This design was run with modified .lib files in place of the original ASAP7 PDK's. Gate delays, capacitances and power were changed (see the excerpt below), so these are not the results of the original ASAP7. The PDK's .lef, .gds and wire RC files are unchanged.

<file path="src/rtl/ddr_cmd_gen_if.sv">
`timescale 1ns/1ps
`default_nettype none
// ============================================================================
//  Module   : ddr_cmd_gen_if
//  Purpose  : Command request port of ddr_cmd_gen. It carries the clock-enable
//             request, the valid/ready handshake and the command fields.
//  Revision : 1.0  initial release
// ============================================================================
interface ddr_cmd_gen_if #(
   parameter int DDR_BA_WIDTH = 2,
   parameter int DDR_A_WIDTH  = 12,
   parameter int ROW_WIDTH    = 12,
   parameter int COL_WIDTH    = 10
);
   logic                    cke_req;
   logic                    cmd_valid;
   logic                    cmd_ready;
   logic [2:0]              cmd_op;
   logic [DDR_BA_WIDTH-1:0] cmd_ba;
   logic [ROW_WIDTH-1:0]    cmd_row;
   logic [COL_WIDTH-1:0]    cmd_col;
   logic                    cmd_ap;
   logic [DDR_A_WIDTH-1:0]  cmd_mode;

   // Requester side: the init/control state machines
   modport master (
      output cke_req, cmd_valid, cmd_op, cmd_ba, cmd_row, cmd_col, cmd_ap, cmd_mode,
      input  cmd_ready
   );

   // Command generator side
   modport slave (
      input  cke_req, cmd_valid, cmd_op, cmd_ba, cmd_row, cmd_col, cmd_ap, cmd_mode,
      output cmd_ready
   );
endinterface
`default_nettype wire

</file>
<file path="src/rtl/ddr_cmd_gen.sv">
`timescale 1ns/1ps
`default_nettype none
// ============================================================================
//  Module   : ddr_cmd_gen
//  Purpose  : DDR SDRAM command/address pin generator. Accepts commands on a
//             valid/ready port, tracks open rows per bank, squashes illegal
//             commands and inserts NOPs until the next command is legal.
//  Options  : DDR_CMD_NEGEDGE_EN - retime the pin stage on the falling edge
//             (default: second rising-edge register stage).
//  Revision : 1.0  initial release
// ============================================================================
module ddr_cmd_gen #(
   parameter int DDR_BA_WIDTH = 2,
   parameter int DDR_A_WIDTH  = 12,
   parameter int ROW_WIDTH    = 12,
   parameter int COL_WIDTH    = 10,
   parameter int AP_BIT       = 10,
   parameter int T_RCD        = 3,
   parameter int T_RP         = 3,
   parameter int T_RFC        = 10,
   parameter int T_MRD        = 2,
   parameter int CNT_WIDTH    = 5
) (
   input  logic                           clk,
   input  logic                           reset,
   ddr_cmd_gen_if.slave                   cmd_if,
   output logic [(1<<DDR_BA_WIDTH)-1:0]   bank_open,
   output logic                           err_illegal,
   output logic                           ddr_cke,
   output logic                           ddr_csn,
   output logic                           ddr_rasn,
   output logic                           ddr_casn,
   output logic                           ddr_wen,
   output logic [DDR_BA_WIDTH-1:0]        ddr_ba,
   output logic [DDR_A_WIDTH-1:0]         ddr_add
);

   localparam int NB = 1 << DDR_BA_WIDTH;

   // Operation codes on cmd_op
   localparam logic [2:0] OP_ACTIVE        = 3'd1;
   localparam logic [2:0] OP_READ          = 3'd2;
   localparam logic [2:0] OP_WRITE         = 3'd3;
   localparam logic [2:0] OP_PRECHARGE     = 3'd4;
   localparam logic [2:0] OP_PRECHARGE_ALL = 3'd5;
   localparam logic [2:0] OP_AUTO_REFRESH  = 3'd6;
   localparam logic [2:0] OP_LOAD_MODE     = 3'd7;

   // {csn, rasn, casn, wen} pin patterns
   localparam logic [3:0] PIN_INHIBIT = 4'b1111;
   localparam logic [3:0] PIN_NOP     = 4'b0111;
   localparam logic [3:0] PIN_ACTIVE  = 4'b0011;
   localparam logic [3:0] PIN_READ    = 4'b0101;
   localparam logic [3:0] PIN_WRITE   = 4'b0100;
   localparam logic [3:0] PIN_PRE     = 4'b0010;
   localparam logic [3:0] PIN_AREF    = 4'b0001;
   localparam logic [3:0] PIN_LMR     = 4'b0000;

   // Guard loads: T_x - 1 idle cycles after the issuing edge
   localparam logic [CNT_WIDTH-1:0] GUARD_RCD = CNT_WIDTH'(T_RCD - 1);
   localparam logic [CNT_WIDTH-1:0] GUARD_RP  = CNT_WIDTH'(T_RP - 1);
   localparam logic [CNT_WIDTH-1:0] GUARD_RFC = CNT_WIDTH'(T_RFC - 1);
   localparam logic [CNT_WIDTH-1:0] GUARD_MRD = CNT_WIDTH'(T_MRD - 1);
   localparam logic [CNT_WIDTH-1:0] CNT_ONE   = CNT_WIDTH'(1);

   typedef enum logic [1:0] {
      ST_OFF   = 2'd0,
      ST_READY = 2'd1,
      ST_WAIT  = 2'd2
   } state_t;

   state_t                  state_q,     state_d;
   logic [CNT_WIDTH-1:0]    cnt_q,       cnt_d;
   logic [NB-1:0]           bank_open_q, bank_open_d;
   logic                    err_q,       err_d;
   logic                    cke_q,       cke_d;
   logic [3:0]              cmd_q,       cmd_d;
   logic [DDR_BA_WIDTH-1:0] ba_q,        ba_d;
   logic [DDR_A_WIDTH-1:0]  add_q,       add_d;

   logic                    pin_cke_q;
   logic [3:0]              pin_cmd_q;
   logic [DDR_BA_WIDTH-1:0] pin_ba_q;
   logic [DDR_A_WIDTH-1:0]  pin_add_q;

   // Decoded view of the command currently offered on the port
   logic [3:0]              dec_cmd;
   logic [DDR_BA_WIDTH-1:0] dec_ba;
   logic [DDR_A_WIDTH-1:0]  dec_add;
   logic [CNT_WIDTH-1:0]    dec_guard;
   logic                    dec_legal;
   logic [NB-1:0]           dec_open;
   logic [DDR_A_WIDTH-1:0]  col_add;

   // ready depends only on the FSM state, never on cmd_valid
   assign cmd_if.cmd_ready = (state_q == ST_READY);

   // Encode the offered command, check legality against the open-bank map
   always_comb begin
      dec_cmd   = PIN_NOP;
      dec_ba    = '1;
      dec_add   = '1;
      dec_guard = '0;
      dec_legal = 1'b1;
      dec_open  = bank_open_q;
      col_add   = '0;
      col_add[COL_WIDTH-1:0] = cmd_if.cmd_col;
      col_add[AP_BIT]        = cmd_if.cmd_ap;
      case (cmd_if.cmd_op)
         OP_ACTIVE: begin
            if (bank_open_q[cmd_if.cmd_ba]) begin
               dec_legal = 1'b0;
            end else begin
               dec_cmd   = PIN_ACTIVE;
               dec_ba    = cmd_if.cmd_ba;
               dec_add   = '0;
               dec_add[ROW_WIDTH-1:0] = cmd_if.cmd_row;
               dec_guard = GUARD_RCD;
               dec_open[cmd_if.cmd_ba] = 1'b1;
            end
         end
         OP_READ, OP_WRITE: begin
            if (!bank_open_q[cmd_if.cmd_ba]) begin
               dec_legal = 1'b0;
            end else begin
               dec_cmd = (cmd_if.cmd_op == OP_READ) ? PIN_READ : PIN_WRITE;
               dec_ba  = cmd_if.cmd_ba;
               dec_add = col_add;
               // auto-precharge closes the row once the burst is issued
               if (cmd_if.cmd_ap) begin
                  dec_open[cmd_if.cmd_ba] = 1'b0;
               end
            end
         end
         OP_PRECHARGE: begin
            dec_cmd   = PIN_PRE;
            dec_ba    = cmd_if.cmd_ba;
            dec_add   = '0;
            dec_guard = GUARD_RP;
            dec_open[cmd_if.cmd_ba] = 1'b0;
         end
         OP_PRECHARGE_ALL: begin
            dec_cmd   = PIN_PRE;
            dec_add   = '0;
            dec_add[AP_BIT] = 1'b1;
            dec_guard = GUARD_RP;
            dec_open  = '0;
         end
         OP_AUTO_REFRESH: begin
            if (|bank_open_q) begin
               dec_legal = 1'b0;
            end else begin
               dec_cmd   = PIN_AREF;
               dec_guard = GUARD_RFC;
            end
         end
         OP_LOAD_MODE: begin
            if (|bank_open_q) begin
               dec_legal = 1'b0;
            end else begin
               dec_cmd   = PIN_LMR;
               dec_ba    = cmd_if.cmd_ba;
               dec_add   = cmd_if.cmd_mode;
               dec_guard = GUARD_MRD;
            end
         end
         default: begin
            // NOP: idle encoding, no guard
         end
      endcase
   end

   // Next-state logic for the FSM, guard counter, bank map and command register
   always_comb begin
      state_d     = state_q;
      cnt_d       = cnt_q;
      bank_open_d = bank_open_q;
      err_d       = 1'b0;
      cke_d       = 1'b1;
      cmd_d       = PIN_NOP;
      ba_d        = '1;
      add_d       = '1;
      if (!cmd_if.cke_req) begin
         // Losing cke_req wins over everything, including a command offered
         // in the same cycle; any pending guard is dropped.
         state_d = ST_OFF;
         cnt_d   = '0;
         cke_d   = 1'b0;
         cmd_d   = PIN_INHIBIT;
      end else begin
         case (state_q)
            ST_OFF: begin
               state_d = ST_READY;
            end
            ST_READY: begin
               if (cmd_if.cmd_valid) begin
                  cmd_d       = dec_cmd;
                  ba_d        = dec_ba;
                  add_d       = dec_add;
                  bank_open_d = dec_open;
                  err_d       = !dec_legal;
                  if (dec_guard != '0) begin
                     state_d = ST_WAIT;
                     cnt_d   = dec_guard;
                  end
               end
            end
            ST_WAIT: begin
               if (cnt_q <= CNT_ONE) begin
                  state_d = ST_READY;
                  cnt_d   = '0;
               end else begin
                  cnt_d = cnt_q - CNT_ONE;
               end
            end
            default: begin
               state_d = ST_OFF;
               cnt_d   = '0;
            end
         endcase
      end
   end

   // Core state and internal command register, updated on the accepting edge
   always_ff @(posedge clk or posedge reset) begin
      if (reset) begin
         state_q     <= ST_OFF;
         cnt_q       <= '0;
         bank_open_q <= '0;
         err_q       <= 1'b0;
         cke_q       <= 1'b0;
         cmd_q       <= PIN_INHIBIT;
         ba_q        <= '1;
         add_q       <= '1;
      end else begin
         state_q     <= state_d;
         cnt_q       <= cnt_d;
         bank_open_q <= bank_open_d;
         err_q       <= err_d;
         cke_q       <= cke_d;
         cmd_q       <= cmd_d;
         ba_q        <= ba_d;
         add_q       <= add_d;
      end
   end

`ifdef DDR_CMD_NEGEDGE_EN
   // Pin stage on the falling edge centres command/address on the DDR clock
   always_ff @(negedge clk or posedge reset) begin
`else
   // Pin stage on the next rising edge: one full cycle of pin latency
   always_ff @(posedge clk or posedge reset) begin
`endif
      if (reset) begin
         pin_cke_q <= 1'b0;
         pin_cmd_q <= PIN_INHIBIT;
         pin_ba_q  <= '1;
         pin_add_q <= '1;
      end else begin
         pin_cke_q <= cke_q;
         pin_cmd_q <= cmd_q;
         pin_ba_q  <= ba_q;
         pin_add_q <= add_q;
      end
   end

   assign bank_open   = bank_open_q;
   assign err_illegal = err_q;
   assign ddr_cke     = pin_cke_q;
   assign ddr_csn     = pin_cmd_q[3];
   assign ddr_rasn    = pin_cmd_q[2];
   assign ddr_casn    = pin_cmd_q[1];
   assign ddr_wen     = pin_cmd_q[0];
   assign ddr_ba      = pin_ba_q;
   assign ddr_add     = pin_add_q;

endmodule
`default_nettype wire

</file>
<file path="src/flat_wrapper.sv">
// flat-port wrapper written by rule: the top's interface ports become plain ports
module ddr_cmd_gen_flat 
#(
   parameter int DDR_BA_WIDTH = 2,
   parameter int DDR_A_WIDTH  = 12,
   parameter int ROW_WIDTH    = 12,
   parameter int COL_WIDTH    = 10,
   parameter int AP_BIT       = 10,
   parameter int T_RCD        = 3,
   parameter int T_RP         = 3,
   parameter int T_RFC        = 10,
   parameter int T_MRD        = 2,
   parameter int CNT_WIDTH    = 5
)
  (clk, reset, bank_open, err_illegal, ddr_cke, ddr_csn, ddr_rasn, ddr_casn, ddr_wen, ddr_ba, ddr_add, cmd_if_cke_req, cmd_if_cmd_valid, cmd_if_cmd_op, cmd_if_cmd_ba, cmd_if_cmd_row, cmd_if_cmd_col, cmd_if_cmd_ap, cmd_if_cmd_mode, cmd_if_cmd_ready);
  ddr_cmd_gen_if #(.DDR_BA_WIDTH(DDR_BA_WIDTH), .DDR_A_WIDTH(DDR_A_WIDTH), .ROW_WIDTH(ROW_WIDTH), .COL_WIDTH(COL_WIDTH)) cmd_if_i ();
  input  logic clk;
  input  logic reset;
  output logic [(1<<DDR_BA_WIDTH)-1:0] bank_open;
  output logic err_illegal;
  output logic ddr_cke;
  output logic ddr_csn;
  output logic ddr_rasn;
  output logic ddr_casn;
  output logic ddr_wen;
  output logic [DDR_BA_WIDTH-1:0] ddr_ba;
  output logic [DDR_A_WIDTH-1:0] ddr_add;
  input wire logic [$bits(cmd_if_i.cke_req)-1:0] cmd_if_cke_req;
  input wire logic [$bits(cmd_if_i.cmd_valid)-1:0] cmd_if_cmd_valid;
  input wire logic [$bits(cmd_if_i.cmd_op)-1:0] cmd_if_cmd_op;
  input wire logic [$bits(cmd_if_i.cmd_ba)-1:0] cmd_if_cmd_ba;
  input wire logic [$bits(cmd_if_i.cmd_row)-1:0] cmd_if_cmd_row;
  input wire logic [$bits(cmd_if_i.cmd_col)-1:0] cmd_if_cmd_col;
  input wire logic [$bits(cmd_if_i.cmd_ap)-1:0] cmd_if_cmd_ap;
  input wire logic [$bits(cmd_if_i.cmd_mode)-1:0] cmd_if_cmd_mode;
  output wire logic [$bits(cmd_if_i.cmd_ready)-1:0] cmd_if_cmd_ready;
  assign cmd_if_i.cke_req = cmd_if_cke_req;
  assign cmd_if_i.cmd_valid = cmd_if_cmd_valid;
  assign cmd_if_i.cmd_op = cmd_if_cmd_op;
  assign cmd_if_i.cmd_ba = cmd_if_cmd_ba;
  assign cmd_if_i.cmd_row = cmd_if_cmd_row;
  assign cmd_if_i.cmd_col = cmd_if_cmd_col;
  assign cmd_if_i.cmd_ap = cmd_if_cmd_ap;
  assign cmd_if_i.cmd_mode = cmd_if_cmd_mode;
  assign cmd_if_cmd_ready = cmd_if_i.cmd_ready;
  ddr_cmd_gen #(.DDR_BA_WIDTH(DDR_BA_WIDTH), .DDR_A_WIDTH(DDR_A_WIDTH), .ROW_WIDTH(ROW_WIDTH), .COL_WIDTH(COL_WIDTH), .AP_BIT(AP_BIT), .T_RCD(T_RCD), .T_RP(T_RP), .T_RFC(T_RFC), .T_MRD(T_MRD), .CNT_WIDTH(CNT_WIDTH)) u_core (.clk(clk), .reset(reset), .cmd_if(cmd_if_i), .bank_open(bank_open), .err_illegal(err_illegal), .ddr_cke(ddr_cke), .ddr_csn(ddr_csn), .ddr_rasn(ddr_rasn), .ddr_casn(ddr_casn), .ddr_wen(ddr_wen), .ddr_ba(ddr_ba), .ddr_add(ddr_add));
endmodule
</file>
<file path="config.mk">
export PLATFORM = asap7
export DESIGN_NAME = ddr_cmd_gen_flat
export DESIGN_NICKNAME = d
export VERILOG_FILES = /design/src/rtl/ddr_cmd_gen_if.sv /design/src/rtl/ddr_cmd_gen.sv /design/src/flat_wrapper.sv
export SDC_FILE = /design/constraint.sdc
export NUM_CORES = 1
export LEC_CHECK = 0
export ABC_CLOCK_PERIOD_IN_PS = 665
export BC_NLDM_LIB_FILES = /design/modified/asap7sc7p5t_AO_RVT_FF_nldm_211120.lib /design/modified/asap7sc7p5t_INVBUF_RVT_FF_nldm_220122.lib /design/modified/asap7sc7p5t_OA_RVT_FF_nldm_211120.lib /design/modified/asap7sc7p5t_SIMPLE_RVT_FF_nldm_211120.lib /design/modified/asap7sc7p5t_SEQ_RVT_FF_nldm_220123.lib
export CORE_ASPECT_RATIO = 0.75
export CORE_UTILIZATION = 35
export CORNER = BC
export CTS_BUF_LIST = BUFx16f_ASAP7_75t_R
export CTS_CLUSTER_SIZE = 40
export DETAILED_ROUTE_END_ITERATION = 12
export DONT_BUFFER_PORTS = 1
export GPL_TIMING_DRIVEN = 0
export PLACE_DENSITY = 0.5
export SLEW_MARGIN = 15
export SYNTH_ARGS = -nofsm -noshare
export SYNTH_HDL_FRONTEND = slang
export SYNTH_SLANG_ARGS = --single-unit
</file>
<file path="constraint.sdc">
# times in ps, capacitances in fF
create_clock -name clk -period 665 [get_ports clk]
set_input_delay 33.25 -clock clk [delete_from_list [all_inputs] [get_ports clk]]
set_output_delay 33.25 -clock clk [all_outputs]
set_load 5 [all_outputs]
</file>
<file path="asap7_excerpts/config.mk">
# From asap7/config.mk (excerpt)
# A value set with ?= is a default, which the design's own settings replace.
export DONT_USE_CELLS          = *x1p*_ASAP7* *xp*_ASAP7*
export DONT_USE_CELLS          += SDF* ICG*
export IO_PLACER_H             ?= M4
export IO_PLACER_V             ?= M5
export MIN_ROUTING_LAYER       ?= M2
export MIN_CLK_ROUTING_LAYER   ?= M4
export MAX_ROUTING_LAYER       ?= M7
</file>
<file path="asap7_excerpts/tech.lef">
# From asap7/lef/asap7_tech_1x_201209.lef (excerpt)
LAYER M1
  TYPE ROUTING ;
  DIRECTION VERTICAL ;
  PITCH 0.036 ;
  WIDTH 0.018 ;
END M1
LAYER M2
  TYPE ROUTING ;
  DIRECTION HORIZONTAL ;
  WIDTH 0.018 ;
  PITCH 0.045 0.036 ;
END M2
LAYER M3
  TYPE ROUTING ;
  DIRECTION VERTICAL ;
  PITCH 0.036 ;
  WIDTH 0.018 ;
END M3
LAYER M4
  TYPE ROUTING ;
  DIRECTION HORIZONTAL ;
  PITCH 0.048 ;
  WIDTH 0.024 ;
END M4
LAYER M5
  TYPE ROUTING ;
  DIRECTION VERTICAL ;
  PITCH 0.048 ;
  WIDTH 0.024 ;
END M5
LAYER M6
  TYPE ROUTING ;
  DIRECTION HORIZONTAL ;
  PITCH 0.064 ;
  WIDTH 0.032 ;
END M6
LAYER M7
  TYPE ROUTING ;
  DIRECTION VERTICAL ;
  PITCH 0.064 ;
  WIDTH 0.032 ;
  TYPE ROUTING ;
  DIRECTION VERTICAL ;
END M7
# From asap7/lef/asap7sc7p5t_28_R_1x_220121a.lef (excerpt)
SITE asap7sc7p5t
  CLASS CORE ;
  SIZE 0.054 BY 0.270 ;
END asap7sc7p5t
</file>
<file path="asap7_excerpts/setRC.tcl">
# From asap7/setRC.tcl (excerpt)
# Resistance in kohm and capacitance in fF, per um of wire. Final timing uses extracted values instead.
set_layer_rc -layer M2 -resistance 4.62311E-02 -capacitance 1.84542E-01
set_layer_rc -layer M3 -resistance 3.63251E-02 -capacitance 1.53955E-01
set_layer_rc -layer M4 -resistance 2.03083E-02 -capacitance 1.89434E-01
set_layer_rc -layer M5 -resistance 1.93005E-02 -capacitance 1.71593E-01
set_layer_rc -layer M6 -resistance 1.18619E-02 -capacitance 1.76146E-01
set_layer_rc -layer M7 -resistance 1.25311E-02 -capacitance 1.47030E-01
set_wire_rc -signal -resistance 3.23151E-02 -capacitance 1.73323E-01
set_wire_rc -clock -resistance 5.13971E-02 -capacitance 1.44549E-01
</file>
<file path="asap7_excerpts/modified/cells.lib">
/* Modified .lib (not the original ASAP7 values) */
/* Excerpt of the modified library that the flow read. Cells: for some kinds of gate, the type with
   the most instances after synthesis of run 1. It also covers part of the worst setup path after
   synthesis of run 1. Some of that path's arcs have their delay table, with only the index points
   near the path's slews and loads. Of an arc's conditions, only those that set its delay on the
   path are kept. Further tables are examples, with their first few index points only. Units and
   nominal conditions, the same in each file, are given once. Other cells, attributes and tables are
   omitted. */
/* /design/modified/asap7sc7p5t_AO_RVT_FF_nldm_211120.lib (modified) */
library (asap7sc7p5t_AO_RVT_FF_nldm_211120) {
  delay_model : table_lookup;
  capacitive_load_unit (1,ff);
  leakage_power_unit : "1pW";
  time_unit : "1ps";
  voltage_unit : "1V";
  nom_voltage : 0.77;
  lu_table_template (delay_template_7x7_x1) {
    variable_1 : input_net_transition;
    variable_2 : total_output_net_capacitance;
  }
  power_lut_template (power_template_7x7_x1) {
    variable_1 : input_transition_time;
    variable_2 : total_output_net_capacitance;
  }
  cell (AO221x1_ASAP7_75t_R) {
    area : 0.1458;
    leakage_power () {
      value : 71.4234;
    }
    pin (Y) {
      direction : output;
      function : "(A1 * A2) + (B1 * B2) + (C)";
      max_capacitance : 46.08;
      timing () {
        related_pin : "A1";
        timing_sense : positive_unate;
        timing_type : combinational;
        when : "(A2 * !B1 * !B2 * !C)";
        cell_rise (delay_template_7x7_x1) {
          index_1 ("20, 40, 80");
          index_2 ("0.72, 1.44");
          values ( \
            "39.7976, 43.9741", \
            "48.2163, 52.4659", \
            "59.8669, 64.137" \
          );
        }
      }
      internal_power () {
        related_pin : "C";
        when : "(!A1 * !A2 * !B1 * !B2)";
        rise_power (power_template_7x7_x1) {
          index_1 ("5, 10");
          index_2 ("0.72, 1.44");
          values ( \
            "0.144931, 0.150737", \
            "0.14068, 0.146214" \
          );
        }
      }
    }
    pin (A1) {
      direction : input;
      capacitance : 0.503422;
      rise_capacitance : 0.496205;
      fall_capacitance : 0.503422;
    }
    pin (A2) {
      direction : input;
      capacitance : 0.470604;
      rise_capacitance : 0.467873;
      fall_capacitance : 0.470604;
    }
    pin (B1) {
      direction : input;
      capacitance : 0.547618;
      rise_capacitance : 0.547604;
      fall_capacitance : 0.547618;
    }
    pin (B2) {
      direction : input;
      capacitance : 0.516083;
      rise_capacitance : 0.516083;
      fall_capacitance : 0.511211;
    }
    pin (C) {
      direction : input;
      capacitance : 0.513036;
      rise_capacitance : 0.50562;
      fall_capacitance : 0.513036;
    }
  }
}
/* /design/modified/asap7sc7p5t_INVBUF_RVT_FF_nldm_220122.lib (modified) */
library (asap7sc7p5t_INVBUF_RVT_FF_nldm_211120) {
  lu_table_template (delay_template_7x7_x1) {
    variable_1 : input_net_transition;
    variable_2 : total_output_net_capacitance;
  }
  power_lut_template (power_template_7x7_x1) {
    variable_1 : input_transition_time;
    variable_2 : total_output_net_capacitance;
  }
  cell (BUFx2_ASAP7_75t_R) {
    area : 0.0729;
    leakage_power () {
      value : 76.5412;
    }
    pin (Y) {
      direction : output;
      function : "A";
      max_capacitance : 92.16;
      timing () {
        related_pin : "A";
        timing_sense : positive_unate;
        timing_type : combinational;
        cell_rise (delay_template_7x7_x1) {
          index_1 ("5, 10");
          index_2 ("1.44, 2.88");
          values ( \
            "11.8064, 13.9341", \
            "13.225, 15.3473" \
          );
        }
      }
    }
    pin (A) {
      direction : input;
      capacitance : 0.640517;
      rise_capacitance : 0.640517;
      fall_capacitance : 0.640144;
    }
  }
  cell (INVx1_ASAP7_75t_R) {
    area : 0.04374;
    leakage_power () {
      value : 47.6197;
    }
    pin (Y) {
      direction : output;
      function : "!A";
      max_capacitance : 46.08;
      timing () {
        related_pin : "A";
        timing_sense : negative_unate;
        timing_type : combinational;
        cell_rise (delay_template_7x7_x1) {
          index_1 ("5, 10, 20");
          index_2 ("0.72, 1.44");
          values ( \
            "6.74396, 9.30826", \
            "8.66312, 11.4919", \
            "11.3791, 15.1365" \
          );
        }
      }
      internal_power () {
        related_pin : "A";
        rise_power (power_template_7x7_x1) {
          index_1 ("5, 10");
          index_2 ("0.72, 1.44");
          values ( \
            "0.162359, 0.167214", \
            "0.156323, 0.159246" \
          );
        }
      }
    }
    pin (A) {
      direction : input;
      capacitance : 0.594833;
      rise_capacitance : 0.5948;
      fall_capacitance : 0.594833;
    }
  }
}
/* /design/modified/asap7sc7p5t_OA_RVT_FF_nldm_211120.lib (modified) */
library (asap7sc7p5t_OA_RVT_FF_nldm_211120) {
  lu_table_template (delay_template_7x7_x1) {
    variable_1 : input_net_transition;
    variable_2 : total_output_net_capacitance;
  }
  cell (OA21x2_ASAP7_75t_R) {
    area : 0.10206;
    leakage_power () {
      value : 166.934;
    }
    pin (Y) {
      direction : output;
      function : "(A1 * B) + (A2 * B)";
      max_capacitance : 92.16;
    }
    pin (A1) {
      direction : input;
      capacitance : 0.618357;
      rise_capacitance : 0.61012;
      fall_capacitance : 0.618357;
    }
    pin (A2) {
      direction : input;
      capacitance : 0.64849;
      rise_capacitance : 0.64849;
      fall_capacitance : 0.648421;
    }
    pin (B) {
      direction : input;
      capacitance : 0.636321;
      rise_capacitance : 0.636321;
      fall_capacitance : 0.629252;
    }
  }
  cell (OA31x2_ASAP7_75t_R) {
    area : 0.2187;
    pin (Y) {
      direction : output;
      function : "(A1 * B1) + (A2 * B1) + (A3 * B1)";
      max_capacitance : 92.16;
      timing () {
        related_pin : "A1";
        timing_sense : positive_unate;
        timing_type : combinational;
        cell_rise (delay_template_7x7_x1) {
          index_1 ("20, 40, 80, 160");
          index_2 ("5.76, 11.52");
          values ( \
            "39.6448, 49.6111", \
            "46.0306, 56.0477", \
            "55.4484, 65.477", \
            "68.8392, 78.9233" \
          );
        }
      }
    }
    pin (A1) {
      direction : input;
      capacitance : 0.976859;
      rise_capacitance : 0.958731;
      fall_capacitance : 0.976859;
    }
    pin (A2) {
      direction : input;
      capacitance : 0.981166;
      rise_capacitance : 0.965254;
      fall_capacitance : 0.981166;
    }
    pin (A3) {
      direction : input;
      capacitance : 1.15869;
      rise_capacitance : 1.15869;
      fall_capacitance : 1.1571;
    }
    pin (B1) {
      direction : input;
      capacitance : 0.556164;
      rise_capacitance : 0.556164;
      fall_capacitance : 0.54864;
    }
  }
}
/* /design/modified/asap7sc7p5t_SIMPLE_RVT_FF_nldm_211120.lib (modified) */
library (asap7sc7p5t_SIMPLE_RVT_FF_nldm_250407) {
  lu_table_template (delay_template_7x7) {
    variable_1 : input_net_transition;
    variable_2 : total_output_net_capacitance;
  }
  cell (AND2x2_ASAP7_75t_R) {
    area : 0.08748;
    cell_leakage_power : 88.6478;
    leakage_power () {
      value : 88.6478;
    }
    pin (Y) {
      direction : output;
      function : "(A * B)";
      max_capacitance : 92.16;
      timing () {
        related_pin : "A";
        timing_sense : positive_unate;
        timing_type : combinational;
        cell_fall (delay_template_7x7) {
          index_1 ("10, 20, 40");
          index_2 ("1.44, 2.88, 5.76");
          values ( \
            "26.0539, 29.6188, 35.6857", \
            "31.3088, 34.8755, 40.9489", \
            "39.6289, 43.353, 49.5586" \
          );
        }
      }
    }
    pin (A) {
      direction : input;
      capacitance : 0.588148;
      rise_capacitance : 0.588148;
      fall_capacitance : 0.576405;
    }
    pin (B) {
      direction : input;
      capacitance : 0.600091;
      rise_capacitance : 0.599185;
      fall_capacitance : 0.600091;
    }
  }
  cell (NAND2x1_ASAP7_75t_R) {
    area : 0.08748;
    cell_leakage_power : 92.0087;
    leakage_power () {
      value : 92.0087;
    }
    pin (Y) {
      direction : output;
      function : "(!A) + (!B)";
      max_capacitance : 46.08;
      timing () {
        related_pin : "A";
        timing_sense : negative_unate;
        timing_type : combinational;
        cell_rise (delay_template_7x7) {
          index_1 ("5, 10, 20");
          index_2 ("0.72, 1.44");
          values ( \
            "12.0202, 15.1237", \
            "14.5607, 17.6827", \
            "19.0562, 22.7709" \
          );
        }
      }
    }
    pin (A) {
      direction : input;
      capacitance : 1.3703;
      rise_capacitance : 1.3703;
      fall_capacitance : 1.32754;
    }
    pin (B) {
      direction : input;
      capacitance : 1.3723;
      rise_capacitance : 1.37025;
      fall_capacitance : 1.3723;
    }
  }
  cell (NOR2x1_ASAP7_75t_R) {
    area : 0.08748;
    cell_leakage_power : 54.5888;
    leakage_power () {
      value : 54.5888;
    }
    pin (Y) {
      direction : output;
      function : "(!A * !B)";
      max_capacitance : 46.08;
      timing () {
        related_pin : "A";
        timing_sense : negative_unate;
        timing_type : combinational;
        cell_rise (delay_template_7x7) {
          index_1 ("5, 10, 20");
          index_2 ("0.72, 1.44");
          values ( \
            "7.20765, 9.21438", \
            "8.5023, 10.5731", \
            "10.1702, 12.6392" \
          );
        }
      }
    }
    pin (A) {
      direction : input;
      capacitance : 1.28554;
      rise_capacitance : 1.24225;
      fall_capacitance : 1.28554;
    }
    pin (B) {
      direction : input;
      capacitance : 1.30294;
      rise_capacitance : 1.30294;
      fall_capacitance : 1.30063;
    }
  }
  cell (OR4x1_ASAP7_75t_R) {
    area : 0.10206;
    cell_leakage_power : 86.7284;
    leakage_power () {
      value : 86.7284;
    }
    pin (Y) {
      direction : output;
      function : "(A) + (B) + (C) + (D)";
      max_capacitance : 46.08;
      timing () {
        related_pin : "A";
        timing_sense : positive_unate;
        timing_type : combinational;
        cell_rise (delay_template_7x7) {
          index_1 ("5, 10");
          index_2 ("0.72, 1.44, 2.88");
          values ( \
            "9.26357, 11.1763, 14.7633", \
            "10.5872, 12.5022, 16.0997" \
          );
        }
      }
    }
    pin (A) {
      direction : input;
      capacitance : 0.624084;
      rise_capacitance : 0.624084;
      fall_capacitance : 0.622611;
    }
    pin (B) {
      direction : input;
      capacitance : 0.582963;
      rise_capacitance : 0.572037;
      fall_capacitance : 0.582963;
    }
    pin (C) {
      direction : input;
      capacitance : 0.581717;
      rise_capacitance : 0.569683;
      fall_capacitance : 0.581717;
    }
    pin (D) {
      direction : input;
      capacitance : 0.598921;
      rise_capacitance : 0.585836;
      fall_capacitance : 0.598921;
    }
  }
  cell (TIEHIx1_ASAP7_75t_R) {
    area : 0.04374;
    cell_leakage_power : 0.847549;
    leakage_power () {
      value : 0.847549;
    }
    pin (H) {
      direction : output;
      function : "1";
    }
  }
  cell (XNOR2x2_ASAP7_75t_R) {
    area : 0.16038;
    cell_leakage_power : 169.802;
    leakage_power () {
      value : 169.802;
    }
    pin (Y) {
      direction : output;
      function : "(A * B) + (!A * !B)";
      max_capacitance : 92.16;
      timing () {
        related_pin : "A";
        timing_sense : non_unate;
        timing_type : combinational;
        cell_rise (delay_template_7x7) {
          index_1 ("5, 10");
          index_2 ("1.44, 2.88, 5.76");
          values ( \
            "31.9324, 35.4242, 41.6932", \
            "33.7117, 37.2118, 43.4745" \
          );
        }
      }
    }
    pin (A) {
      direction : input;
      capacitance : 0.952371;
      rise_capacitance : 0.94673;
      fall_capacitance : 0.952371;
    }
    pin (B) {
      direction : input;
      capacitance : 0.892619;
      rise_capacitance : 0.892619;
      fall_capacitance : 0.808031;
    }
  }
}
/* /design/modified/asap7sc7p5t_SEQ_RVT_FF_nldm_220123.lib (modified) */
library (asap7sc7p5t_SEQ_RVT_FF_nldm_220123) {
  lu_table_template (delay_template_7x7) {
    variable_1 : input_net_transition;
    variable_2 : total_output_net_capacitance;
  }
  power_lut_template (passive_power_template_7x1) {
    variable_1 : input_transition_time;
  }
  cell (DFFASRHQNx1_ASAP7_75t_R) {
    area : 0.37908;
    leakage_power () {
      value : 223.085;
    }
    pin (QN) {
      direction : output;
      function : "IQN";
      max_capacitance : 46.08;
      timing () {
        related_pin : "CLK";
        timing_sense : non_unate;
        timing_type : rising_edge;
        cell_fall (delay_template_7x7) {
          index_1 ("5, 10, 20");
          index_2 ("1.44, 2.88");
          values ( \
            "63.4919, 73.4079", \
            "65.9053, 75.8224", \
            "70.295, 80.2256" \
          );
        }
      }
    }
    pin (CLK) {
      direction : input;
      capacitance : 0.4629;
      rise_capacitance : 0.4629;
      fall_capacitance : 0.462721;
      internal_power () {
        when : "(!D * !RESETN * !SETN * !QN)";
        rise_power (passive_power_template_7x1) {
          index_1 ("5, 10, 20");
          values ( \
            "0.39471, 0.388999, 0.383467" \
          );
        }
      }
    }
    pin (D) {
      direction : input;
      capacitance : 0.573555;
      rise_capacitance : 0.573555;
      fall_capacitance : 0.57087;
    }
    pin (RESETN) {
      direction : input;
      capacitance : 0.738676;
      rise_capacitance : 0.738676;
      fall_capacitance : 0.736279;
    }
    pin (SETN) {
      direction : input;
      capacitance : 1.0713;
      rise_capacitance : 1.06914;
      fall_capacitance : 1.0713;
    }
    ff (IQN,IQNN) {
      clear : "!SETN";
      clocked_on : "CLK";
      next_state : "!D";
      preset : "!RESETN";
    }
  }
}
</file>
The following results are with the modified .lib, not the original.
**Word level (Yosys, flattened, before mapping)**

Index checks and enable logic that the tools add are counted.

- $add $sub $neg: 1
- Order comparisons: 3
- Eq/ne operators: 16
- Multiplexer cells: 53
- Bitwise gates (word level): 3
- Reductions and logical operators: 12

Operators with widths:

| kind | count |
|---|---|
| 2-to-1 mux 12 bit | 6 |
| one-hot mux 12 bit (5 select lines) | 1 |
| 2-to-1 mux 4 bit | 8 |
| 2-to-1 mux 2 bit | 11 |
| 2-to-1 mux 5 bit | 4 |
| one-hot mux 4 bit (5 select lines) | 1 |
| one-hot mux 5 bit (4 select lines) | 1 |
| one-hot mux 4 bit (4 select lines) | 1 |
| one-hot mux 5 bit (3 select lines) | 1 |
| == test 3 bit (second input constant) | 4 |
| 2-to-1 mux 1 bit | 11 |
| 2-to-1 mux 3 bit | 3 |
| one-hot mux 2 bit (4 select lines) | 1 |
| AND reduction 7 bit | 1 |
| == test 3 x 2 -> 1 bit (second input constant) | 2 |
| != test 2 bit (second input constant) | 3 |
| != test 3 x 2 -> 1 bit (second input constant) | 2 |
| one-hot mux 2 bit (3 select lines) | 1 |
| AND reduction 3 bit | 2 |
| OR reduction 2 bit | 3 |
| less-or-equal comparator 5 x 1 -> 1 bit (second input constant) | 1 |
| nonzero test 5 bit | 1 |
| subtractor 5 x 1 -> 5 bit (second input constant) | 1 |
| AND 4 bit | 1 |
| other kinds (17) | 17 |

- Register bits: 50
- Input port bits: 44
- Output and inout port bits: 25
- Logic and storage cells: 100

**Depth between registers and ports, before layout**

Gate-level depths: netlist of run 1.

- Depth after elaboration: 9
- Gate-level depth with buffers: 7
- Depth with buffers taken out: 5

**Worst setup path after synthesis of run 1**

OpenSTA, ideal clock, no wires.

- Path kind: reg-to-reg
- From: reg u_core.bank_open_q[3] (netlist: u_core.bank_open[3])
- To: reg u_core.cnt_q[3]
- Arrival: 254.3 ps
- Setup slack: 387.0 ps
- Stages on the path, launching flop included: 6
- Path buffers: 0
- Clock period less this slack: 278.0 ps
- Cells stage by stage: DFFASRHQNx1 -> AND2x2 -> AOI211x1 -> OA31x2 -> AO221x1 -> AO22x2

- Word-level cells in the longest chain between the ends: 7

Ends and longest elaborated chain:

| element | RTL line | RTL |
|---|---|---|
| from (decl) | ddr_cmd_gen.sv:74 | `logic [NB-1:0] bank_open_q, bank_open_d;` |
| from (signal assigned) | ddr_cmd_gen.sv:238 | `bank_open_q <= bank_open_d;` |
| binary-select mux 1 bit (select 2 bit) or OR reduction 4 bit (tied branches) | ddr_cmd_gen.sv:111, ddr_cmd_gen.sv:150, ddr_cmd_gen.sv:158 |  |
| 2-to-1 mux 1 bit (not written as such) or 2-to-1 mux 4 bit (tied branches) | ddr_cmd_gen.sv:111, ddr_cmd_gen.sv:150 |  |
| 2-to-1 mux 2 bit or one-hot mux 5 bit (4 select lines) (tied branches) | ddr_cmd_gen.sv:111, ddr_cmd_gen.sv:109 |  |
| one-hot mux 5 bit (4 select lines) * | ddr_cmd_gen.sv:109 | `case (cmd_if.cmd_op)` |
| nonzero test 5 bit or 2-to-1 mux 5 bit (tied branches) | ddr_cmd_gen.sv:202, ddr_cmd_gen.sv:196 |  |
| != test 3 x 2 -> 1 bit (no source line) or one-hot mux 5 bit (3 select lines) (tied branches) | -- |  |
| AND reduction 3 bit (no source line) or 2-to-1 mux 5 bit (tied branches) | -- |  |
| to (signal assigned) | ddr_cmd_gen.sv:237 | `cnt_q <= cnt_d;` |
| to (decl) | ddr_cmd_gen.sv:73 | `logic [CNT_WIDTH-1:0] cnt_q, cnt_d;` |

Mark *: on every way between the ends. The rest lies on a longest branch, timed or not. The select of a mux whose other input is x is not followed.
A chain may end at the register's enable or synchronous reset.

**Final worst setup path of run 1**

Same ends and word-level chain as after synthesis.

**Cells and area after synthesis of run 1, for the excerpt's cell types**

Cells by type:

| cell type | count | area of all instances (um2) |
|---|---|---|
| INVx1 | 56 | 2.449 |
| DFFASRHQNx1 | 50 | 18.954 |
| AO221x1 | 19 | 2.770 |
| AND2x2 | 10 | 0.875 |
| OR4x1 | 8 | 0.816 |
| OA21x2 | 6 | 0.612 |
| NAND2x1 | 5 | 0.437 |
| BUFx2 | 5 | 0.364 |
| NOR2x1 | 3 | 0.262 |
| OA31x2 | 1 | 0.219 |
| XNOR2x2 | 1 | 0.160 |
| TIEHIx1 | 1 | 0.044 |
| other types (29) | 70 | 8.733 |
| total | 235 | 36.698 |

**Cell delays on the worst setup path before layout of run 1**

OpenSTA, ideal clock, no wires.

- Path kind: reg-to-reg
- Clock arrival at the launching flip-flop: 0.0 ps

Arcs:

| cell type | timing arc | edges | input slew (ps) | load (fF) | cell delay (ps) |
|---|---|---|---|---|---|
| DFFASRHQNx1 | CLK to QN | rise to fall | 0.0 | 1.85 | 63.9 |
| AND2x2 | A to Y | fall to fall | 33.4 | 1.80 | 37.8 |
| AOI211x1 | B to Y | fall to rise | 14.1 | 2.81 | 32.0 |
| OA31x2 | A1 to Y | rise to rise | 56.5 | 6.42 | 51.1 |
| AO221x1 | A1 to Y | rise to rise | 29.9 | 0.59 | 43.2 |
| AO22x2 | B1 to Y | rise to rise | 15.3 | 0.57 | 26.3 |

- Arrival: 254.3 ps
- Required time: 641.3 ps
- Setup slack: 387.0 ps

The following results are with the modified .lib, not the original.
==> results of run 1 <==
[placed cells by master, fill, tap and decap left out, types with 4 or more instances in the layout]
| master | Yosys | layout |
|---|---|---|
| AO22x1 | 10 | 10 |
| AND3x1 | 7 | 7 |
| OA22x2 | 4 | 4 |
| OA21x2 | 6 | 6 |
| BUFx16f | 0 | 7 |
| NAND2x1 | 5 | 5 |
| DFFASRHQNx1 | 50 | 50 |
| INVx2 | 2 | 4 |
| INVx1 | 56 | 55 |
| AO21x1 | 5 | 5 |
| BUFx2 | 5 | 10 |
| OR4x1 | 8 | 8 |
| AND2x2 | 10 | 10 |
| AND5x1 | 4 | 4 |
| TIEHIx1 | 1 | 50 |
| AO221x1 | 19 | 19 |
[metal layers]
metal | vias to the layer above | GRT usage, % | wire length, um
M1 | 892 | - | -
M2 | 1258 | 13.7 | 290
M3 | 157 | 8.77 | 277
M4 | 51 | 2.75 | 70
M5 | 0 | 3.29 | 48
M6 | 0 | 0 | 0
M7 | - | 0 | 0
[worst max path at each step]
stage,cells past startpoint,slack [ps],end
2_1_floorplan,5,387,u_core.cnt_q[3]
3_3_place_gp,1,351,u_core.ddr_add[10]
3_5_place_dp,5,372,u_core.cnt_q[3]
4_1_cts,5,369,u_core.cnt_q[3]
5_1_grt,5,357,u_core.cnt_q[3]
6_report,5,368,u_core.cnt_q[3]
[report_power, final]
part           total [W]  internal, W  switching [W]  leakage [nW]
clock           0.000103    0.0000582      0.0000444          1.69
combinational  0.0000462    0.0000186      0.0000276          13.4
sequential      0.000123     0.000120     0.00000296          7.31
total           0.000272     0.000197      0.0000750          22.4
[cells in the mapped netlist (all sizes together), types with 6 or more instances]
cell type   n
AO22       12
AND2       12
NAND2       6
BUF         9
INV        60
AO221      19
AND3        7
DFFASRHQN  50
OA21        6
AO21        6
OR4         8
[cell families (layout without fill, tap and decap cells)]
group           count (synthesis)  in the layout  synth area share, %
flops                          50             50                 51.6
buf+inv                        69             84                 9.77
simple gates                   48             48                 12.9
compound gates                 66             66                 25.1
xor+xnor                        1              1                0.437
other cells                     1             50                0.119
[worst max-delay path: stages, from the launching register on]
cell	delay [ps]
DFFASRHQNx1	72
AND2x2	40
AOI211x1	33
OA31x2	53
AO221x1	47
AO22x2	27
[timing repair]
action	4_1_cts	5_1_grt
endpoints found under the hold margin	8	0
setup endpoints to repair	0	0
hold buffers	5	0
[area by class of cell]
cell class	instances	area [um^2]
repair buffers	7	1.01
multi-input cells	115	14.1
fillers	495	57.9
tie cells	50	2.19
inverters	60	2.74
plain buffers	9	0.860
clock buffers	5	1.60
flip-flops and latches	50	19.0
clock inverters	3	0.452
well taps	64	1.87
[registers in the layout, summed over array words and instances, names as in the netlist, 4 cells and up]
signal and cells:
u_core.add_q 12, u_core.bank_open 4, u_core.cmd_q 4, u_core.cnt_q 5
u_core.ddr_add 12, u_core.pin_cmd_q 4
[stage by stage]
step                total power (W)  instances  hold slack (ps)  area, um^2  setup slack (ps)
CTS                        0.000275        363             3.72        43.8               369
floorplan                  0.000165        284             17.6        38.8               387
global route               0.000280        363             4.61        43.8               357
detailed placement         0.000170        350             17.9        41.4               372
global placement           0.000170        348             17.9        40.7               351
finish                     0.000272        363             3.78        43.8               368
==> metrics.cfg, run 1 <==
[timing]
finalSetupTns_ps=0
fmax_ghz=3.37
worst_pin_slew_ps=67.5
finalSetupViolations=0
finalCritPeriodShare_pct=44.6
report.final.slew_viol_count=0
hold_viol=0
fin_skew_ps=2.25
slew_headroom_pct=78.9
min_period_ps=297
grt_setup_unrepaired=no

[clock_tree]
h-tree-depth=2
cts_sinks=50
clock_latency_ps=31
clk_path_buf_depth=2
cts_buffers=5
cts_tree=done
cts-resized-gates=0
clkTransAtPathRegs_ps=9
post-cts-setup-buffer-count=0
root_buffer=BUFx16f

[routing]
wire_per_inst_um=1.89
drtIter0Drc=87
final_antenna_net_count=0
vias_per_cell=6.50
drc=0
routed_wl_um=687
vias=2358
firstDrtPassIters=4

[synth]
synth.distinct_cells=41
synth.area.top_cells=DFFASRHQNx1 52%, AO221x1 7.5%, INVx1 6.7%
ys_ff_latch=50
syn_avg_cell_area_um2=0.156
ys_seq_area_share_pct=51.6
synth_top_area_share_pct=51.6
synth_area_um2=36.7
syn_inst=235
synth_ff_type=DFFASRHQNx1
synthArstFlopShare_pct=100
synth_warnings=1
yosysTopAreaCell=DFFASRHQNx1

[worst_setup_path]
path_max_fanout=8
crit_path_start_kind=flop
cp-end-kind=flop
reg2reg_to=u_core.cnt_q[3]
r2r_slack_ps=368
crit_path_start=u_core.bank_open[3]
r2r-start=u_core.bank_open[3]
timing_worst_setup_path_type=reg2reg
r2r_cells=5
cp.arrival_ps=305
worst_ep_required_time_ps=674

[floorplan]
fp-row-count=32
die_x_um=13.8
die_h_um=10.9
start_util_pct=36.1
dieArea_um2=150
io_pins=69
core_area_um2=102

[place]
port-buffer-count=0
hpwlAfterDp_um=533
gp_congestion=0.553

[finish]
final_core_util_pct=43.0
area_growth_pct=19.3
layout.nets=342
diodes=0
drive_gt1_share_pct=22.7

[run]
drv_cap=0

[global_routing]
grt_pass1_wl_mm=1.08
grt_remaining_overflow=0
grtUsageTotal_pct=5.69
first_global_vias=2122
grt_max_degree=24

[pwr]
pwr_density_cell_nw_per_um2=6210
vdd_ir_drop_max_uv=1430
power.leakage_nw=22.4

[min_path]
hp-class=in2async

[outcome]
status=finished clean

(Power assumes the default switching activity.)
==> run 2, diff against run 1 <==
Settings changed: ABC_AREA set to 1, ABC_CLOCK_PERIOD_IN_PS 665 to 291.
Clock period 665 ps to 291 ps, I/O delays scaled along.
The following results are with the modified .lib, not the original.
==> run 2 against run 1 <==
Against the previous run: sequential power increased to 2.9 times the previous value; worst hold slack got worse by 2.1 ps; total power increased to 3.5 times the previous value; final area increased by 6.9%; register-to-register slack got worse by 360 ps; first-iteration DRC count decreased by 22%; critical path depth increased by 3; sequential cell count unchanged; clock power increased by 130%; critical path type unchanged; largest cell class unchanged.
==> metrics.cfg, run 2 <==
[synth]
synth_common_cells=59 x INVx1, 50 x DFFASRHQNx1, 29 x OAI21x1, 26 x NOR2x1, 22 x AO22x1
syn_avg_cell_area_um2=0.139
synthArstFlopShare_pct=100
synth_area_um2=39.1
synth_warnings=1
synthMostInstantiatedCell=INVx1
synth.distinct_cells=29
syn_inst=281
synth.area.top_cells=DFFASRHQNx1 48%, OAI21x1 8.6%, AO22x1 7.4%
ys_ff_latch=50
yosysTopAreaCell=DFFASRHQNx1
synth_top_area_share_pct=48.4
ys_seq_area_share_pct=48.4
synth_ff_type=DFFASRHQNx1

[timing]
slew_headroom_pct=79.7
min_period_ps=278
fin_skew_ps=2.93
grt_setup_unrepaired=no
finalSetupViolations=0
fin_ws_ps=12.6
finalCritPeriodShare_pct=95.7
finalHoldWorstSlack_ps=1.66
fmax_ghz=3.59
hold_viol=0
worst_pin_slew_ps=65.0
report.final.slew_viol_count=0

[global_routing]
grtUsageTotal_pct=5.98
grt_remaining_overflow=0
grt_max_degree=20
grt_pass1_wl_mm=1.19
first_global_vias=2434

[clock_tree]
cts-resized-gates=0
cts_sinks=50
cts_buffers=5
root_buffer=BUFx16f
clkTransAtPathRegs_ps=9
h-tree-depth=2
clk_path_buf_depth=2
cts_tree=done
clock_latency_ps=31

[min_path]
hp-class=in2async

[routing]
vias=2557
vias_per_cell=6.12
drc=0
routed_wl_um=756
firstDrtPassIters=4
drtIter0Drc=68
wire_per_inst_um=1.81
final_antenna_net_count=0

[finish]
area_growth_pct=19.6
mostFrequentLayoutCells=58 x INVx1, 50 x DFFASRHQNx1, 50 x TIEHIx1
final_common_cell=INVx1
drive_gt1_share_pct=20.2
diodes=0
stdcell_count=418
layout.nets=395

[worst_setup_path]
r2r-start=u_core.bank_open[0]
timing_worst_setup_path_type=reg2reg
path_max_fanout=10
worst_ep_required_time_ps=300
cp.arrival_ps=287
cp_slowest_cell=DFFASRHQNx1
crit_path_start_kind=flop
slowest_delay_ps=77
worstPathCellList=INVx2 > OR4x1 > BUFx2 > OAI21x1 > OAI21x1 > INVx4 > NOR2x1 > NOR2x1
crit_family=flip-flops
crit_path_start=u_core.bank_open[0]
crit_buf_inv=3
cp-end-kind=flop

[floorplan]
dieArea_um2=159
fp-row-count=33
die_h_um=11.2
die_x_um=14.2
start_util_pct=36.2
core_area_um2=108
io_pins=69

[place]
gp_congestion=0.549
hpwlAfterDp_um=590
pre_cts_ws_ps=1.66
dp_cells=398
port-buffer-count=0

[pwr]
vdd_ir_drop_max_uv=4730
power.leakage_nw=26.0
pwr_density_cell_nw_per_um2=20300

[run]
drv_cap=0

[outcome]
status=finished clean

==> run 2: cell types whose count changed after synthesis, sizes merged, moves of 4 or more <==
| cell | before | now |
|---|---|---|
| OAI21 | 1 | 29 |
| OR2 | 2 | 6 |
| OR4 | 8 | 20 |
| AND5 | 4 | 0 |
| AO221 | 19 | 0 |
| AO22 | 12 | 22 |
| NOR2 | 3 | 29 |
| OA22 | 4 | 0 |
| INV | 60 | 72 |
| AND3 | 7 | 2 |
| AO21 | 6 | 10 |
| AND2 | 12 | 5 |
==> run 2: cell families after synthesis <==
kind of cell / synth area share, %
AND/OR/NAND/NOR: 18.8
XOR/XNOR: 0.819
flip-flops: 48.4
buffers and inverters: 11.5
AO/OA/AOI/OAI: 20.3
other: 0.112
==> run 2: layout make-up <==
cell class	instances	area (um^2)
Timing Repair Buffer	14	1.52
Inverter	72	3.47
Tap cell	66	1.92
Clock inverter	3	0.452
Multi-Input combinational cell	146	15.6
Buffer	12	1.06
Tie cell	50	2.19
Clock buffer	5	1.60
Sequential cell	50	19.0
Fill cell	590	61.5
==> run 2: metrics by stage <==
step           util [%]  TNS (ps)  total power (W)  cell area (um^2)
2_1_floorplan         -         0         0.000673              41.3
3_3_place_gp       39.9      -131         0.000704              43.2
3_5_place_dp       40.5         0         0.000705              43.8
4_1_cts            43.0         0         0.000947              46.5
5_1_grt            43.2         0         0.000982              46.8
6_report           43.2         0         0.000950              46.8
==> run 2: metal layers <==
layer / global-route usage, % / up-vias / wire [um]
M2: 14.0 / 1378 / 309
M6: 0 / 0 / 0
M1: - / 993 / -
M4: 2.30 / 54 / 59
M7: 0 / - / 0
M5: 3.02 / 0 / 66
M3: 10.4 / 132 / 320
==> run 2: where the power goes <==
part / internal [W] / total (W) / switching, W / leakage, nW
registers: 0.000330 / 0.000351 / 0.0000212 / 7.24
logic: 0.000133 / 0.000364 / 0.000231 / 17.1
clock network: 0.000133 / 0.000234 / 0.000101 / 1.69
==> run 2: final timing paths <==
| path | slack (ps) | depth (start not counted) | end |
|---|---|---|---|
| min in group clk | 3 | 3 | u_core.cmd_q[3] |
| hold / removal | 2 | 4 | u_core.err_illegal |
| hold reg to reg | 47 | 1 | u_core.ddr_add[6] |
| setup reg to reg | 13 | 8 | u_core.cnt_q[0] |
| setup / recovery | 13 | 8 | u_core.cnt_q[0] |
| max in group asynchronous | 234 | 5 | u_core.add_q[6] |
==> run 2: repair_timing <==
item,CTS,global route
setup endpoints to repair,1,5
endpoints found under the hold margin,19,0
hold buffers,8,0
setup buffers,1,3
pin swaps,0,0
==> run 2: worst register-to-register path, delay by kind of cell (launching register included) <==
family | cells | stage delay (ps)
DFF | 1 | 77
and+or+nand+nor | 3 | 53
buffers and inverters | 3 | 76
AOI/OAI and AO/OA | 2 | 51
==> run 3, diff against run 2 <==
Settings changed: SETUP_SLACK_MARGIN set to 40.0.
The following results are with the modified .lib, not the original.
==> run 3 against run 2 <==
Against the previous run: global-route usage is 0.077 points higher; sequential cell count stayed put; total power is 3.6% higher; sequential share of layout area is 1.1 points lower; critical path type unchanged; largest power group unchanged.
==> metrics.cfg, run 3 (synthesis gave the netlist of run 2 again) <==
[routing]
final_antenna_net_count=0
vias=2634
drc=0
firstDrtPassIters=2
drtIter0Drc=43
wire_per_inst_um=1.75
routed_wl_um=756
vias_per_cell=6.10

[worst_setup_path]
crit_path_start_kind=flop
path_max_fanout=4
r2r_cells=9
cp.arrival_ps=256
r2r_slack_ps=42
timing_worst_setup_path_type=reg2reg
r2r-start=u_core.bank_open[2]
reg2reg_to=u_core.cnt_q[0]
cp-end-kind=flop
worst_ep_required_time_ps=299

[timing]
fin_skew_ps=2.79
finalCritPeriodShare_pct=85.4
worst_pin_slew_ps=48.6
min_period_ps=249
hold_viol=0
grt_setup_unrepaired=yes
finalSetupViolations=0
report.final.slew_viol_count=0
slew_headroom_pct=84.8
fmax_ghz=4.02

[finish]
area_growth_pct=22.9
stdcell_count=432
stdcell_area_um2=48.1
mostFrequentLayoutCells=57 x INVx1, 50 x DFFASRHQNx1, 50 x TIEHIx1
final_common_cell=INVx1
layout.nets=409
drive_gt1_share_pct=23.5
diodes=0
num-fill-cells=581

[clock_tree]
root_buffer=BUFx16f
clk_path_buf_depth=2
clkTransAtPathRegs_ps=10
cts_buffers=5
h-tree-depth=2
clock_latency_ps=31
cts_sinks=50
cts_tree=done

[global_routing]
grt_remaining_overflow=0
grtUsageTotal_pct=6.06
first_global_vias=2462
grt_max_degree=23
grt_pass1_wl_mm=1.20

[floorplan]
io_pins=69
die_x_um=14.2
fp-row-count=33
die_h_um=11.2
start_util_pct=36.2
dieArea_um2=159
core_area_um2=108

[place]
dp_cells=398
hpwlAfterDp_um=589
port-buffer-count=0
gp_congestion=0.546
placed_cell_area_um2=43.8

[min_path]
holdPathStages=3
min-delay-start=cmd_if_cmd_valid
hold_end=u_core.err_illegal
hp-class=in2reg

[pwr]
p_total_w=0.000984
power.leakage_nw=27.2
pwr_density_cell_nw_per_um2=20400
vdd_ir_drop_max_uv=4540

[run]
drv_cap=0

[outcome]
status=finished clean

## run 3: stage by stage
step / utilization [%] / worst slack, ps / setup TNS (ps) / hold WS [ps]
detailed placement: 40.4 / 2.51 / 0 / -0.229
floorplan: - / 21.7 / 0 / -1.11
CTS: 43.9 / 40.5 / 0 / 1.82
finish: 44.4 / 42.4 / 0 / 1.96
global placement: 39.9 / -8.18 / -143 / -0.288
global route: 44.4 / 35.8 / 0 / 3.02
## run 3: report_power, final
part,switching (W),total [W],internal (W),leakage [nW]
Sequential,0.0000185,0.000349,0.000330,7.24
Combinational,0.000242,0.000401,0.000159,18.3
Clock,0.000100,0.000233,0.000133,1.69
## run 3: worst max-delay path, cell delays in order (launching register included)
cell,delay (ps)
DFFASRHQNx1,69
BUFx3,17
NOR2x1,8
OAI21x1,18
OAI21x1,23
OAI21x1,24
OAI21x1,24
INVx4,18
NOR2x1,12
NOR2x1,9
## run 3: cell type report
cell class	instances	area [um^2]	area share, %
Timing Repair Buffer	28	2.71	5.64
Sequential cell	50	19.0	39.4
Clock inverter	3	0.452	0.940
Multi-Input combinational cell	146	15.6	32.5
Clock buffer	5	1.60	3.33
Buffer	12	1.14	2.36
Tap cell	66	1.92	4.00
Inverter	72	3.50	7.27
Tie cell	50	2.19	4.55
## run 3: repair_timing
action | in CTS | in global routing
resized for setup | 1 | 3
setup buffers | 10 | 6
pin swaps | 4 | 5
endpoints found under the setup margin | 22 | 8
hold buffers | 10 | 0
hold endpoints to repair | 21 | 0
## run 3: worst max-delay path by stage
stage	start	end	slack (ps)	cells after the start
2_1_floorplan	u_core.state_q[0]	u_core.cnt_q[0]	22	8
3_3_place_gp	reset	u_core.add_q[9]	-8	1
3_5_place_dp	u_core.bank_open[1]	u_core.cnt_q[0]	3	8
4_1_cts	u_core.state_q[1]	u_core.cnt_q[0]	41	9
5_1_grt	u_core.bank_open[2]	u_core.cnt_q[0]	36	9
6_report	u_core.bank_open[2]	u_core.cnt_q[0]	42	9
## run 3: metal layers
layer  GRT usage [%]  vias up  wire [um]  part of all wire [%]
M2              14.0     1426        308                    41
M1                 -     1021          -                     -
M4              2.07       56         52                   6.9
M5              3.44        0         71                   9.4
M6                 0        0          0                     0
M7                 0        -          0                     0
M3              10.6      131        324                    43
